**src/rtl/gather_packet_injector.sv**
```systemverilog
// gather_packet_injector
//   Source end of a gather network link. Turns a (stream_id, length) command plus a stream of
//   payload words into one head flit, zero or more body flits and one tail flit. Flits go to a
//   gather router input stage through a single registered output slot. The link sustains one flit
//   per cycle, and valid_o never depends combinationally on ready_i.
//
// Flit format (DW bits):
//   [DW-1:DW-2]                 flit type (FlitHead / FlitBody / FlitTail)
//   head:      [STREAM_ID_H:STREAM_ID_L] = stream id, all other bits zero
//   body/tail: [DW-3:0]                  = payload word
//
// Ports
//   clk, rstn            clock, asynchronous active-low reset
//   cmd_valid/ready      command handshake, with cmd_stream_id and cmd_len (payload words - 1)
//   pld_valid/ready      payload handshake, with pld_data
//   valid_o/data_o       flit output slot to the router
//   ready_i              router can take a flit (~fifo_full)
//   busy                 packet in progress or flit still held in the output slot
module gather_packet_injector #(
  parameter int unsigned LEN_LOG     = 4,
  parameter int unsigned DW          = 32,
  parameter int unsigned STREAM_ID_H = 7,
  parameter int unsigned STREAM_ID_L = 0,
  parameter logic [1:0]  FlitHead    = 2'b10,
  parameter logic [1:0]  FlitBody    = 2'b00,
  parameter logic [1:0]  FlitTail    = 2'b01,
  localparam int unsigned PLD_W      = DW - 2,
  localparam int unsigned SID_W      = STREAM_ID_H - STREAM_ID_L + 1
) (
  input  logic               clk,
  input  logic               rstn,
  input  logic               cmd_valid,
  input  logic [SID_W-1:0]   cmd_stream_id,
  input  logic [LEN_LOG-1:0] cmd_len,
  output logic               cmd_ready,
  input  logic               pld_valid,
  input  logic [PLD_W-1:0]   pld_data,
  output logic               pld_ready,
  output logic               valid_o,
  output logic [DW-1:0]      data_o,
  input  logic               ready_i,
  output logic               busy
);

  typedef enum logic [0:0] {StIdle, StBody} state_e;

  state_e             state_q;
  logic [LEN_LOG-1:0] cnt_q;
  logic               valid_q;
  logic [DW-1:0]      data_q;
  // Holds cmd_ready low during reset and for the first cycle after release.
  logic               run_q;

  logic               slot_free;
  logic               cmd_fire;
  logic               pld_fire;
  logic [DW-1:0]      head_flit;

  // The slot can take a new flit when it is empty or its flit leaves this cycle.
  assign slot_free = ~valid_q | ready_i;
  assign cmd_ready = run_q & (state_q == StIdle) & slot_free;
  assign pld_ready = (state_q == StBody) & slot_free;
  assign cmd_fire  = cmd_valid & cmd_ready;
  assign pld_fire  = pld_valid & pld_ready;

  always_comb begin
    head_flit                          = '0;
    head_flit[DW-1:DW-2]               = FlitHead;
    head_flit[STREAM_ID_H:STREAM_ID_L] = cmd_stream_id;
  end

  always_ff @(posedge clk or negedge rstn) begin
    if (!rstn) begin
      state_q <= StIdle;
      cnt_q   <= '0;
      valid_q <= 1'b0;
      data_q  <= '0;
      run_q   <= 1'b0;
    end else begin
      run_q <= 1'b1;
      // A departing flit empties the slot unless a new flit reloads it below.
      if (valid_q && ready_i) begin
        valid_q <= 1'b0;
      end
      unique case (state_q)
        StIdle: begin
          if (cmd_fire) begin
            cnt_q   <= cmd_len;
            valid_q <= 1'b1;
            data_q  <= head_flit;
            state_q <= StBody;
          end
        end
        StBody: begin
          if (pld_fire) begin
            valid_q <= 1'b1;
            if (cnt_q == '0) begin
              data_q  <= {FlitTail, pld_data};
              state_q <= StIdle;
            end else begin
              data_q <= {FlitBody, pld_data};
              cnt_q  <= cnt_q - 1'b1;
            end
          end
        end
        default: state_q <= StIdle;
      endcase
    end
  end

  assign valid_o = valid_q;
  assign data_o  = data_q;
  assign busy    = (state_q != StIdle) | valid_q;

endmodule

```
**config.mk**
```make
export PLATFORM = asap7
export DESIGN_NAME = gather_packet_injector
export DESIGN_NICKNAME = d
export VERILOG_FILES = /design/src/rtl/gather_packet_injector.sv
export SDC_FILE = /design/constraint.sdc
export NUM_CORES = 1
export LEC_CHECK = 0
export BUFFER_PORTS_ARGS = -buffer_cell BUFx4_ASAP7_75t_R
export CAP_MARGIN = 20
export CORE_MARGIN = 1
export CORE_UTILIZATION = 50
export CORNER = BC
export DETAILED_ROUTE_END_ITERATION = 7
export MAX_ROUTING_LAYER = M5
export PLACE_DENSITY = 0.8
export SETUP_SLACK_MARGIN = 10.0
export SYNTH_ARGS = -nofsm -noshare
export SYNTH_HDL_FRONTEND = slang
export SYNTH_SLANG_ARGS = --single-unit
```
**constraint.sdc**
```tcl
# times in ps, capacitances in fF
create_clock -name clk -period 410 [get_ports clk]
set_input_delay 61.5 -clock clk [delete_from_list [all_inputs] [get_ports clk]]
set_output_delay 61.5 -clock clk [all_outputs]
set_load 1 [all_outputs]
```
==> impl_metrics.json, run 1 <==
{
  "clockBufferDepth": 2,
  "core_um2": 57.6,
  "path_clk_slew_ps": 27,
  "ctsHoldBuffers": 0,
  "dp_hpwl_um": 455,
  "ir_drop_mv": 4.34,
  "synth_area_leader_cell": "DFFASRHQNx1",
  "cp_slowest_cell": "DFFASRHQNx1",
  "hold_viol_final": 0,
  "async_flop_share_pct": 100,
  "ys_seq_elements": 39,
  "layout-drive-gt1-share_pct": 37.2,
  "die_x_um": 9.65,
  "syn_inst": 206,
  "start_util_pct": 50.9,
  "grt_max_degree": 40,
  "drc": 0,
  "syn_area_um2": 29.3,
  "dp.cells": 368,
  "firstDrtPassIters": 2,
  "port_buffers": 82,
  "tightest_slew_ps": 105,
  "final_util_pct": 69.9,
  "fin_worst_skew_ps": 3.79,
  "cts_resized": 0,
  "timing.hold.ws_ps": 24.9,
  "ios": 83,
  "rows": 28,
  "setup_viol": 0,
  "fin_nets": 366,
  "numCtsBuffers": 5,
  "clkSinkCount": 39,
  "pre_cts_ws_ps": 153,
  "rsz0062_at_grt": "false",
  "slowest_delay_ps": 42,
  "worstPathRequired_ps": 349,
  "place_area_um2": 39.5,
  "syn_area_per_cell_um2": 0.142,
  "timing.slew.headroom_pct": 67.3,
  "cts_tree": "done",
  "p_total_mw": 0.817,
  "arrival_ps": 199,
  "vias": 2311,
  "ys_seq_area_share_pct": 50.5,
  "cts-root-buf": "BUFx2",
  "die_area_um2": 93.2,
  "finalCritPeriodShare_pct": 63.6,
  "synth_area_leaders": "DFFASRHQNx1 50%, AO21x1 12%, AND4x1 8.4%",
  "overflow": 0,
  "multi_input_area_um2": 11.1,
  "wire_per_inst_um": 1.61,
  "end_kind": "primary output",
  "grt_first_pass_wirelength_um": 992,
  "stdcell_count": 376,
  "drtAntennaViolNets": 0,
  "drtIter0Drc": 62,
  "h-tree-depth": 2,
  "critPathLaunchType": "flip-flop",
  "hp-class": "in -> async",
  "fin_ws_ps": 149,
  "antenna_cells": 0,
  "cp_max_fo": 35,
  "cts_setup_buffers": 0,
  "status": "finished, final reports clean",
  "fin_crit_ps": 261,
  "nFillCells": 326,
  "fin_tns_setup_ps": 0,
  "routed_wl_um": 607,
  "die_y_um": 9.65,
  "gp_congestion": 0.577,
  "synth.top_cell.area_share_pct": 50.5,
  "area_growth_pct": 37.4,
  "via_per_inst": 6.15,
  "p_per_area_nw_per_um2": 20300,
  "first_global_vias": 2262,
  "yosysWarnings": 1,
  "synthTopCellsByCount": "40 x AO21x1, 39 x DFFASRHQNx1, 38 x INVx1",
  "crit_type": "reg -> out",
  "ys.flop_type": "DFFASRHQNx1",
  "clk_latency_ps": 39,
  "final-seq-area_um2": 14.8,
  "slew_violations": 0,
  "path_cells": "BUFx3 -> INVx4 -> AND2x2 -> BUFx4",
  "final_area_um2": 40.3,
  "cap_violations": 0,
  "yosys.cell_types.count": 27,
  "track_usage_pct": 11.0,
  "leakagePower_nw": 19.3,
  "max_freq_mhz": 3840,
  "synth_most_common_cell": "AO21x1"
}
[layout by cell type (no fill, tap or decap)]
cell type,n
BUFx2,5
BUFx3,1
AOI21x1,2
AO21x1,40
OR2x2,1
AND3x1,4
OA31x2,1
AOI22x1,1
BUFx8,2
AO21x2,3
NAND2x2,1
OA221x2,1
OA21x2,10
OA211x2,1
AND4x1,24
BUFx4,82
OAI22x1,2
AND2x2,9
OAI21x1,2
NOR3x1,1
DFFASRHQNx1,39
INVx4,2
OR4x1,1
AOI211x1,1
NAND2x1,4
NOR2x1,2
INVx1,38
TIEHIx1,40
[where the power goes]
group / switching [mW] / total [mW] / internal [mW]
logic: 0.211 / 0.459 / 0.248
registers: 0.0300 / 0.270 / 0.240
clock network: 0.0482 / 0.0882 / 0.0400
[state kept, by name, indices dropped and copies added, names as in the netlist]
name,count
valid_o,1
state_q,1
run_q,1
cnt_q,4
data_o,32
[logic make-up (layout without fill, tap and decap cells)]
logic type             Yosys count  count (layout)  synth area share (%)
buffers and inverters           55             130                  11.5
other                            1              40                 0.149
DFF                             39              39                  50.5
AOI/OAI and AO/OA               64              64                  22.1
and+or+nand+nor                 47              47                  15.7
[cell type report]
type | instances | share of cell area [%]
Clock inverter | 1 | 0.217
Inverter | 39 | 4.35
Multi-Input combinational cell | 111 | 27.5
Clock buffer | 7 | 1.77
Tie cell | 40 | 4.35
Sequential cell | 39 | 36.7
Timing Repair Buffer | 83 | 21.0
Tap cell | 56 | 4.06
[worst max-delay path, delay by kind of cell, from the launching register on]
family / cells / cell delay (ps)
buffers and inverters: 3 / 81
and+or+nand+nor: 1 / 26
DFF: 1 / 42
[path summary, 6_finish.rpt]
| path | start | to | slack [ps] | cells after the start |
|---|---|---|---|---|
| min in group clk | cmd_len[2] | cnt_q[2] | 37 | 3 |
| worst min register to register | data_o[30] | data_o[30] | 42 | 1 |
| worst max-delay path | state_q | pld_ready | 149 | 4 |
| max in group asynchronous | rstn | cnt_q[3] | 354 | 1 |
| worst min-delay path | rstn | data_o[17] | 25 | 1 |
| worst max register to register | state_q | data_o[7] | 155 | 5 |
[layer usage]
layer | share of wire, % | wire length [um] | track usage (%)
M7 | 0 | 0 | -
M6 | 0 | 0 | -
M5 | 8.2 | 50 | 3.97
M4 | 9.9 | 60 | 2.86
M3 | 48 | 291 | 16.8
M2 | 34 | 205 | 17.8
Note: power is estimated with default switching activity, not from simulation.
==> inputs of run 2 (changes only) <==
==> constraint.sdc (replaced) <==
# times in ps, capacitances in fF
create_clock -name clk -period 240 [get_ports clk]
set_input_delay 36 -clock clk [delete_from_list [all_inputs] [get_ports clk]]
set_output_delay 36 -clock clk [all_outputs]
set_load 1 [all_outputs]
==> run 2 against run 1 <==
  * Clock-buffer cell count did not move
  * Core utilization up 0.58 points
  * Sequential cell count unchanged
  * Cell area up 0.83%
  * Largest cell class unchanged
==> impl_metrics.json, run 2 (synthesis results as in run 1) <==
{
  "nFillCells": 298,
  "p_per_area_nw_per_um2": 34700,
  "final_util_pct": 70.5,
  "layout-drive-gt1-share_pct": 38.0,
  "overflow": 0,
  "ctsHoldBuffers": 0,
  "fin_crit_ps": 220,
  "die_area_um2": 93.2,
  "timing.slew.headroom_pct": 69.7,
  "cts-root-buf": "BUFx2",
  "grt_first_pass_wirelength_um": 982,
  "fin_tns_setup_ps": 0,
  "finalCritPeriodShare_pct": 91.7,
  "worstPathRequired_ps": 204,
  "die_x_um": 9.65,
  "antenna_cells": 0,
  "vias": 2279,
  "status": "finished, final reports clean",
  "max_freq_mhz": 4550,
  "port_buffers": 82,
  "timing.hold.ws_ps": 4.27,
  "via_per_inst": 6.00,
  "wl_m2_um": 212,
  "multi_input_area_um2": 11.1,
  "fin_nets": 370,
  "clockBufferDepth": 2,
  "fin_worst_skew_ps": 2.95,
  "wire_per_inst_um": 1.62,
  "drc": 0,
  "slew_violations": 0,
  "final-seq-area_um2": 14.8,
  "cp_max_fo": 34,
  "p_total_mw": 1.41,
  "leakagePower_nw": 19.6,
  "die_y_um": 9.65,
  "gp_congestion": 0.556,
  "end_kind": "primary output",
  "cap_violations": 0,
  "setup_viol": 0,
  "routed_wl_um": 615,
  "rsz0062_at_grt": "false",
  "core_um2": 57.6,
  "wl_m4_um": 56,
  "clk_latency_ps": 39,
  "cts_tree": "done",
  "rows": 28,
  "tightest_slew_ps": 96.8,
  "layout_commonest_cell": "BUFx4",
  "firstDrtPassIters": 4,
  "dr_wl_m3_um": 295,
  "ios": 83,
  "arrival_ps": 184,
  "final_cell_mix": "82 x BUFx4, 40 x AO21x1, 40 x TIEHIx1",
  "area_growth_pct": 38.6,
  "hp-class": "in -> async",
  "track_usage_pct": 11.0,
  "hold_viol_final": 0,
  "numCtsBuffers": 5,
  "first_global_vias": 2197,
  "drtIter0Drc": 52,
  "largest_reg_flops": 32,
  "grt_max_degree": 40,
  "worstRegToRegCells": 4,
  "h-tree-depth": 2,
  "critPathLaunchType": "flip-flop",
  "ir_drop_mv": 8.58,
  "start_util_pct": 50.9,
  "path_clk_slew_ps": 27,
  "dp_hpwl_um": 459,
  "clkSinkCount": 39,
  "crit_type": "reg -> out",
  "drtAntennaViolNets": 0
}
## run 2: changes by cell type in the layout (fill, tap and decap cells not counted)
cell    previous run  this run
BUFx12             0         1
BUFx2              5         6
BUFx3              1         4
BUFx4f             0         1
BUFx8              2         0
## run 2: power by group
group,internal [mW],total (mW),switching (mW)
Combinational,0.437,0.792,0.355
Sequential,0.410,0.469,0.0583
Clock,0.0644,0.147,0.0825
Total,0.911,1.41,0.496
## run 2: layout make-up
class / count / area share, %
clock buffer: 7 / 1.65
tap: 56 / 4.02
timing repair buffer: 87 / 21.8
tie: 40 / 4.31
sequential: 39 / 36.4
inverter: 39 / 4.31
clock inverter: 1 / 0.216
multi-input combinational: 111 / 27.3
## run 2: routing by layer
metal	share of wire, %	GRT usage [%]
M2	34	17.4
M3	48	16.8
M4	9.1	3.49
M5	8.3	4.02
M6	0	-
M7	0	-
## run 2: timing repair
item | in CTS | in global routing
setup buffers | 0 | 1
setup endpoints to repair | 0 | 1
resized for setup | 0 | 1
## run 2: per-stage QoR
step                      std cells  cell area, um2  worst slack (ps)
after floorplan                 245            31.0              83.6
after global placement          371            39.7              46.6
after detailed placement        371            39.7              44.2
after CTS                       379            40.5              10.7
after global routing            380            40.6              13.5
final                           380            40.6              20.0
## run 2: final timing paths
check                                start          to  slack [ps]
worst max-delay path               state_q   pld_ready          20
worst min-delay path                  rstn  data_o[17]           4
worst max register to register     state_q   data_o[0]          40
worst min register to register  data_o[30]  data_o[30]          40
max in group asynchronous             rstn     valid_o         216
min in group clk                cmd_len[2]    cnt_q[2]          12
## run 2: critical path, cell delays in order (launching register included)
cell	delay, ps
DFFASRHQNx1	63
INVx4	8
BUFx4f	28
AND2x2	25
BUFx4	18
==> inputs of run 3 (changes only) <==
--- a/config.mk
+++ b/config.mk
@@ -7,13 +7,16 @@
 export LEC_CHECK = 0
 export BUFFER_PORTS_ARGS = -buffer_cell BUFx4_ASAP7_75t_R
 export CAP_MARGIN = 20
+export CELL_PAD_IN_SITES_DETAIL_PLACEMENT = 1
+export CELL_PAD_IN_SITES_GLOBAL_PLACEMENT = 2
 export CORE_MARGIN = 1
-export CORE_UTILIZATION = 50
+export CORE_UTILIZATION = 32
 export CORNER = BC
 export DETAILED_ROUTE_END_ITERATION = 7
 export MAX_ROUTING_LAYER = M5
-export PLACE_DENSITY = 0.8
+export PLACE_DENSITY_LB_ADDON = 0.1
 export SETUP_SLACK_MARGIN = 10.0
+export SKIP_CTS_REPAIR_TIMING = 1
 export SYNTH_ARGS = -nofsm -noshare
 export SYNTH_HDL_FRONTEND = slang
 export SYNTH_SLANG_ARGS = --single-unit
==> run 3 against run 2 <==
  * Cell area grew 1.5%
  * Critical endpoint unchanged
  * Via count is 1.1% higher
  * Global-route usage down 2.5 points
  * Sequential power down 0.9%
  * Cell count up 3.9%
==> impl_metrics.json, run 3 (synthesis results as in run 1) <==
{
  "vias": 2303,
  "path_clk_slew_ps": 25,
  "fin_nets": 372,
  "numCtsBuffers": 5,
  "first_global_vias": 2321,
  "firstDrtPassIters": 2,
  "tightest_slew_ps": 103,
  "fin_worst_skew_ps": 2.90,
  "max_freq_mhz": 4570,
  "gp_congestion": 0.543,
  "worstRegToRegCells": 5,
  "clkSinkCount": 39,
  "area_growth_pct": 40.6,
  "regToRegStartpoint": "state_q",
  "critPathLaunchType": "flip-flop",
  "grt_max_degree": 40,
  "die_x_um": 11.6,
  "stdcell_count": 395,
  "setup_viol": 0,
  "clk_latency_ps": 39,
  "cts-root-buf": "BUFx2",
  "grt_first_pass_wirelength_um": 1140,
  "status": "finished, final reports clean",
  "cp_max_fo": 28,
  "reg2reg_to": "data_o[4]",
  "die_y_um": 11.6,
  "worstPathRequired_ps": 204,
  "dp.cells": 385,
  "timing.slew.headroom_pct": 67.8,
  "finalCritPeriodShare_pct": 91.1,
  "routed_wl_um": 702,
  "largest_reg_flops": 32,
  "rsz0062_at_grt": "false",
  "timing.hold.ws_ps": 5.83,
  "wl_m2_um": 270,
  "wire_per_inst_um": 1.78,
  "dr_wl_m3_um": 336,
  "clockBufferDepth": 2,
  "drtAntennaViolNets": 0,
  "arrival_ps": 183,
  "core_um2": 89.8,
  "rows": 35,
  "dp_hpwl_um": 502,
  "wl_m4_um": 52,
  "overflow": 0,
  "fin_crit_ps": 219,
  "drtIter0Drc": 58,
  "fin_tns_setup_ps": 0,
  "hold_viol_final": 0,
  "track_usage_pct": 8.59,
  "layout_commonest_cell": "BUFx4",
  "ios": 83,
  "cap_violations": 0,
  "h-tree-depth": 2,
  "via_per_inst": 5.83,
  "start_util_pct": 32.6,
  "port_buffers": 82,
  "antenna_cells": 0,
  "hp-class": "in -> async",
  "crit_type": "reg -> out",
  "leakagePower_nw": 19.7,
  "final_cell_mix": "82 x BUFx4, 40 x AO21x1, 40 x TIEHIx1",
  "r2r_setup_slack_ps": 37,
  "drc": 0,
  "end_kind": "primary output",
  "layout-drive-gt1-share_pct": 38.2,
  "ir_drop_mv": 7.62,
  "cts_tree": "done",
  "die_area_um2": 134,
  "slew_violations": 0,
  "p_per_area_nw_per_um2": 34700
}
## run 3: changes by cell type in the layout (fill, tap and decap cells not counted), sizes merged
cell,change
BUF,+2
INV,-1
## run 3: routing by layer
metal,GRT usage [%],up-vias,part of all wire (%)
M7,-,-,0
M3,13.3,137,48
M2,14.4,1224,38
M5,2.46,0,6.0
M1,-,885,-
M6,-,0,0
M4,2.02,57,7.4
## run 3: area by class of cell
type | instances | area [um2]
inverter | 39 | 1.75
multi-input combinational | 111 | 11.1
tap | 70 | 2.04
sequential | 39 | 14.8
clock buffer | 7 | 0.773
fill | 628 | 48.6
timing repair buffer | 89 | 9.01
tie | 40 | 1.75
## run 3: power by group
group | internal (mW) | switching [mW]
clock network | 0.0750 | 0.0788
registers | 0.410 | 0.0545
logic | 0.445 | 0.365
## run 3: how the worst max path moves through the flow
stage                endpoint  slack, ps  startpoint  cells past startpoint
floorplan           cmd_ready         84     valid_o                      4
CTS                 pld_ready         13     state_q                      4
global placement    data_o[7]         45     ready_i                      5
detailed placement  data_o[7]         44   pld_valid                      5
global route        pld_ready         16     valid_o                      4
finish              pld_ready         21     valid_o                      4
## run 3: stage by stage
stage          instance area [um2]  util [%]  power [mW]  setup WS (ps)
6_report                      41.2      45.9        1.43           21.3
5_1_grt                       41.2      45.9        1.49           15.8
4_1_cts                       40.9      45.5        1.43           12.6
3_5_place_dp                  40.1      44.7        1.28           44.2
3_3_place_gp                  40.1      44.7        1.27           44.9
2_1_floorplan                 31.0         -        1.04           83.6
## run 3: worst max-delay path: stages (launching register included)
cell and delay, ps:
DFFASRHQNx1 46, OR2x2 20, BUFx3 28, AND2x2 24, BUFx4 18
